--- src/rtl/fp16_argmax.sv ---
`default_nettype none
// ============================================================================
// Module      : fp16_argmax
// Description : Sequential arg-max over an IN_OUT_NUM-element fp16 vector.
//               Captures the vector on start_op, scans one element per cycle
//               and reports the index and value of the largest element.
//               Optional macro FP16_ARGMAX_NAN_SKIP_EN: when defined, NaN
//               elements never win the comparison.
// Revision    : 1.0 - initial release
// ============================================================================
module fp16_argmax #(
    parameter int IN_OUT_NUM = 10,
    parameter int IDX_WIDTH  = 4
) (
    input  logic                     clk,
    input  logic                     reset_b,
    input  logic                     start_op,
    input  logic                     clear,
    input  logic [IN_OUT_NUM*16-1:0] input_neuron_val,
    output logic [IDX_WIDTH-1:0]     max_index,
    output logic [15:0]              max_value,
    output logic                     valid,
    output logic                     busy
);

    localparam logic [1:0] c_ST_IDLE = 2'd0;
    localparam logic [1:0] c_ST_SCAN = 2'd1;
    localparam logic [1:0] c_ST_DONE = 2'd2;

    localparam logic [IDX_WIDTH-1:0] c_LAST = IDX_WIDTH'(IN_OUT_NUM - 1);
    localparam logic [IDX_WIDTH-1:0] c_ONE  = IDX_WIDTH'(1);

    logic [1:0]           r_state;
    logic [1:0]           w_state_nxt;
    logic [15:0]          r_buf [IN_OUT_NUM];
    logic [IDX_WIDTH-1:0] r_cnt;
    logic [IDX_WIDTH-1:0] r_best_idx;
    logic [15:0]          r_best_val;
    logic                 w_abort;
    logic                 w_accept;
    logic                 w_take;
    logic [15:0]          w_cand;

    // Monotonic unsigned key: -inf < negatives < +-0 < positives < +inf.
    // Negative zero is folded onto positive zero so both compare equal.
    function automatic logic [15:0] f_key(input logic [15:0] x);
        logic [15:0] v;
        v = (x == 16'h8000) ? 16'h0000 : x;
        return v[15] ? ~v : {1'b1, v[14:0]};
    endfunction

`ifdef FP16_ARGMAX_NAN_SKIP_EN
    function automatic logic f_is_nan(input logic [15:0] x);
        return (x[14:10] == 5'h1F) && (x[9:0] != 10'd0);
    endfunction
`endif

    // Reset and clear share one abort path; clear outranks start_op.
    assign w_abort  = reset_b | clear;
    assign w_accept = start_op && (r_state == c_ST_IDLE);

    // State register.
    always_ff @(posedge clk) begin
        if (w_abort) begin
            r_state <= c_ST_IDLE;
        end else begin
            r_state <= w_state_nxt;
        end
    end

    // Next-state logic; start_op outside IDLE has no effect.
    always_comb begin
        w_state_nxt = r_state;
        case (r_state)
            c_ST_IDLE: begin
                if (start_op) begin
                    w_state_nxt = (IN_OUT_NUM > 1) ? c_ST_SCAN : c_ST_DONE;
                end
            end
            c_ST_SCAN: begin
                if (r_cnt == c_LAST) begin
                    w_state_nxt = c_ST_DONE;
                end
            end
            c_ST_DONE: w_state_nxt = c_ST_IDLE;
            default:   w_state_nxt = c_ST_IDLE;
        endcase
    end

    // Status outputs decoded from the registered state only.
    always_comb begin
        busy  = (r_state != c_ST_IDLE);
        valid = (r_state == c_ST_DONE);
    end

    // Select the captured element addressed by the compare counter.
    always_comb begin
        w_cand = 16'h0000;
        for (int k = 0; k < IN_OUT_NUM; k++) begin
            if (r_cnt == IDX_WIDTH'(k)) begin
                w_cand = r_buf[k];
            end
        end
    end

`ifdef FP16_ARGMAX_NAN_SKIP_EN
    // A NaN candidate never wins; a NaN incumbent (only possible for
    // element 0) loses to the first non-NaN candidate.
    assign w_take = !f_is_nan(w_cand) &&
                    (f_is_nan(r_best_val) || (f_key(w_cand) > f_key(r_best_val)));
`else
    // Strictly greater replaces, so ties keep the lower index.
    assign w_take = f_key(w_cand) > f_key(r_best_val);
`endif

    // Capture buffer, compare counter and best-so-far registers.
    always_ff @(posedge clk) begin
        if (w_abort) begin
            for (int k = 0; k < IN_OUT_NUM; k++) begin
                r_buf[k] <= 16'h0000;
            end
            r_cnt      <= '0;
            r_best_idx <= '0;
            r_best_val <= 16'h0000;
        end else if (w_accept) begin
            for (int k = 0; k < IN_OUT_NUM; k++) begin
                r_buf[k] <= input_neuron_val[k*16 +: 16];
            end
            r_best_val <= input_neuron_val[15:0];
            r_best_idx <= '0;
            r_cnt      <= c_ONE;
        end else if (r_state == c_ST_SCAN) begin
            if (w_take) begin
                r_best_val <= w_cand;
                r_best_idx <= r_cnt;
            end
            r_cnt <= r_cnt + c_ONE;
        end
    end

    assign max_index = r_best_idx;
    assign max_value = r_best_val;

endmodule
`default_nettype wire

--- config.mk ---
export PLATFORM = asap7
export DESIGN_NAME = fp16_argmax
export DESIGN_NICKNAME = d
export VERILOG_FILES = /design/src/rtl/fp16_argmax.sv
export SDC_FILE = /design/constraint.sdc
export NUM_CORES = 1
export LEC_CHECK = 0
export ABC_CLOCK_PERIOD_IN_PS = 560
export BUFFER_PORTS_ARGS = -buffer_cell BUFx3_ASAP7_75t_R
export CAP_MARGIN = 10
export CORE_ASPECT_RATIO = 0.8
export CORE_MARGIN = 0.5
export CORE_UTILIZATION = 40
export CORNER = TC
export DETAILED_ROUTE_END_ITERATION = 8
export PLACE_DENSITY_LB_ADDON = 0.2
export SYNTH_ARGS = -nofsm -noshare
export SYNTH_HDL_FRONTEND = slang
export SYNTH_SLANG_ARGS = --single-unit
--- constraint.sdc ---
# times in ps, capacitances in fF
create_clock -name clk -period 560 [get_ports clk]
set_clock_uncertainty 20 [all_clocks]
set_input_delay 112 -clock clk [delete_from_list [all_inputs] [get_ports clk]]
set_output_delay 112 -clock clk [all_outputs]
set_load 1 [all_outputs]
==> key figures <==
Clocking
  • # clock sinks: 186
  • Max clock buf depth: 2
  • Clock transition at path regs: 17 ps
  • CTS tree: done
  • Num CTS Buffers: 17
  • H-Tree Depth: 4
  • Hold_buf cts: 0
  • Root Driver: BUFx8
  • Worst-skew pair later-pin latency: 88 ps

Logic synthesis
  • Area leader, netlist: DFFHQNx1
  • Syn_nets: 1305
  • Seq/Total Area, Yosys: 0.361
  • Mapped Area: 150 sq um
  • Yosys warns: 1
  • Synth top area cells: DFFHQNx1, OA211x2, NAND2x1
  • Synth Instances: 1141
  • Share of Yosys cell area claimed by the top area cell type: 0.361
  • Async SR Flop Fraction: 0
  • Post-synth top flop: DFFHQNx1
  • Register bit count reported by yosys: 186
  • Post-synth cell types: 47
  • Avg Inst Size Synth: 0.132 sq um

Floorplan
  • Cell Rows: 64
  • IO Pins: 186
  • Core area: 373 sq um
  • Die area: 416 sq um
  • Die H: 18.3 um
  • Starting Density: 0.402
  • Die width: 22.7 um

Route
  • M2 wire length: 1910 um
  • Routed WL: 4360 um
  • Detail Route M4 WL: 460 um
  • WL M3: 1890 um
  • Highest routed layer: M5
  • Remaining DRCs: 0
  • DR WL/cell: 2.85 um
  • Antenna Violating Nets Remaining: 0
  • Via count: 12182
  • First-pass DRT Iterations: 4
  • DR iter-0 viols: 425
  • Vias per cell: 7.96

STA
  • Unrepaired setup endpoints after global routing: yes
  • Final hold violations: 0
  • Final worst slack: -83.5 ps
  • Slew HR: 0.0228
  • Slew @ Worst Pin: 313 ps
  • # setup viols final: 20
  • Final period utilization: 1.15
  • Pins Over Slew Limit: 0
  • Hold WS: 32.5 ps
  • Final Critical Period: 644 ps
  • Peak Freq: 1.55 GHz

Cells and area
  • Fraction of layout cells with a size suffix above 1: 0.510
  • Post-Layout Inst Area: 184 sq um
  • Layout area overhead: 22.7%
  • Util after Layout: 0.494
  • Nets@finish: 1554
  • # diodes: 0

Worst setup path
  • Critical Path Start Type: flip-flop
  • R2R setup slack: -84 ps
  • Crit-path leading delay family: compound AO/OA/AOI/OAI gates
  • CP required: 608 ps
  • Worst-path fanout max: 8
  • CP max stage cell: DFFHQNx2
  • Kind of critical path: flip-flop to flip-flop
  • Buf/Inv on CP: 3
  • Arrival @ worst endpoint: 692 ps
  • Critical Path End Type: flip-flop
  • CP max stage delay: 84 ps
  • CP Cell Sequence: INVx4 -> BUFx6f -> OR3x1 -> OA222x2 -> OA211x2 -> AND4x2 -> AND3x4 -> AO21x2 -> XNOR2x2 -> OA221x2 -> OA211x2 -> OA31x2 -> OA21x2 -> BUFx6f -> NAND2x1 -> AND4x2

Power and ir drop
  • Leakage Power: 191 nW
  • Max VDD drop: 3.22 mV
  • Power per Cell Area: 5870 nW/um^2

Placement
  • Post-DP HPWL: 3350 um
  • Routability cong.: 0.655
  • Placed Area: 175 sq um
  • Setup slack at placement: -74.0 ps
  • IO Port Bufs: 185

Global routing
  • Vias in the first global route: 10811
  • Remaining Overflow, GRT: 0
  • Overall Global Routing Usage: 0.126
  • Largest net degree at the start of global routing: 181
  • First-pass GRT wire length: 6340 um

Run status
  • Status: complete, but fails checks
  • Failing checks: negative setup slack

Hold path
  • Worst hold path type: primary input to flip-flop

Job
  • Max-Cap Viols: 0
==> final timing paths <==
path                            cells after the start                       start                    endpoint
worst min-delay path                                2        input_neuron_val[30]  r_buf[1][14]$_SDFFCE_PN0P_
worst max register to register                     16       r_cnt[0]$_SDFFE_PP0P_   max_value[9]$_SDFFE_PP0P_
worst min register to register                      2  r_buf[0][11]$_SDFFCE_PN0P_  r_buf[0][11]$_SDFFCE_PN0P_
worst max-delay path                               16       r_cnt[0]$_SDFFE_PP0P_   max_value[9]$_SDFFE_PP0P_
==> registers in the layout, indices dropped and copies added (netlist names) <==
register	flops
max_value	16
max_index	4
r_state	2
r_cnt	4
r_buf	160
==> through the flow <==
step	instances	total power, mW	TNS (ps)
6_report	1530	1.08	-1609
5_1_grt	1530	1.11	-1796
4_1_cts	1525	1.08	-1215
3_5_place_dp	1485	0.669	-1349
3_3_place_gp	1485	0.669	-1264
2_1_floorplan	1141	0.603	-1189
==> synth_stat cells (12+ instances only) <==
master and n:
XNOR2x2 31, AO21x1 49, OR2x2 25, DFFHQNx1 186
AND3x1 13, AND2x2 22, AND4x2 17, NAND2x1 195
OR3x1 94, AND4x1 14, INVx1 52, OAI21x1 20
AOI21x1 14, OA21x2 20, BUFx2 79, OA211x2 192
NOR2x1 12, OR4x1 17, BUFx6f 12
==> area by class of cell <==
type | instances | area [sq um]
Multi-Input combinational cell | 795 | 84.8
Sequential cell | 186 | 54.3
Inverter | 56 | 2.57
Tap cell | 128 | 3.73
Clock buffer | 21 | 6.14
Fill cell | 1889 | 189
Clock inverter | 10 | 1.20
Timing Repair Buffer | 334 | 31.6
==> repair_timing <==
action	in CTS	in global routing
gates cloned	3	1
pin swaps	9	20
setup buffers	6	4
resized for setup	9	7
endpoints found under the setup margin	20	20
==> per-layer routing <==
metal	up-vias	GRT usage
M7	-	0
M6	0	0
M5	0	0.0268
M4	140	0.0431
M3	798	0.216
M2	6648	0.332
M1	4596	-
==> cells in the final DEF, fill, tap and decap left out, types with 3 or more instances in the layout <==
master | netlist | final
AND2x2 | 22 | 22
AND4x2 | 17 | 17
OA21x2 | 20 | 20
AO211x2 | 5 | 5
INVx6 | 0 | 3
AOI22x1 | 6 | 6
OA22x2 | 7 | 7
AND3x1 | 13 | 12
BUFx10 | 0 | 3
NOR2x2 | 2 | 3
OAI21x1 | 20 | 20
INVx5 | 0 | 3
XOR2x2 | 3 | 3
NOR2x1 | 12 | 11
BUFx4f | 4 | 4
OA222x2 | 4 | 4
BUFx16f | 0 | 16
INVx1 | 52 | 52
OR2x2 | 25 | 25
AO221x1 | 3 | 3
XNOR2x2 | 31 | 31
AND4x1 | 14 | 14
BUFx6f | 12 | 29
BUFx3 | 7 | 297
AOI21x1 | 14 | 14
AND5x1 | 4 | 3
NAND2x1 | 195 | 194
OAI22x1 | 6 | 6
AO21x1 | 49 | 49
OR4x1 | 17 | 17
INVx3 | 2 | 5
DFFHQNx1 | 186 | 185
OR3x1 | 94 | 94
OA211x2 | 192 | 192
==> worst reg2reg max path, delay by kind of cell, from the launching register on <==
kind | cells | stage delay [ps]
AO/OA/AOI/OAI | 7 | 239
flip-flops | 1 | 84
XOR/XNOR | 1 | 38
buffers and inverters | 3 | 88
AND/OR/NAND/NOR | 5 | 154
==> report_power, final <==
| group | switching (mW) | internal, mW |
|---|---|---|
| clock network | 0.172 | 0.243 |
| registers | 0.0162 | 0.418 |
| logic | 0.105 | 0.128 |
| total | 0.293 | 0.789 |
==> logic make-up after synthesis <==
group	count (synthesis)	synth area share
compound gates	341	0.269
flops	186	0.361
simple gates	420	0.256
xor+xnor	34	0.0363
buf+inv	160	0.0777
Power figures use the tool's default switching activity.
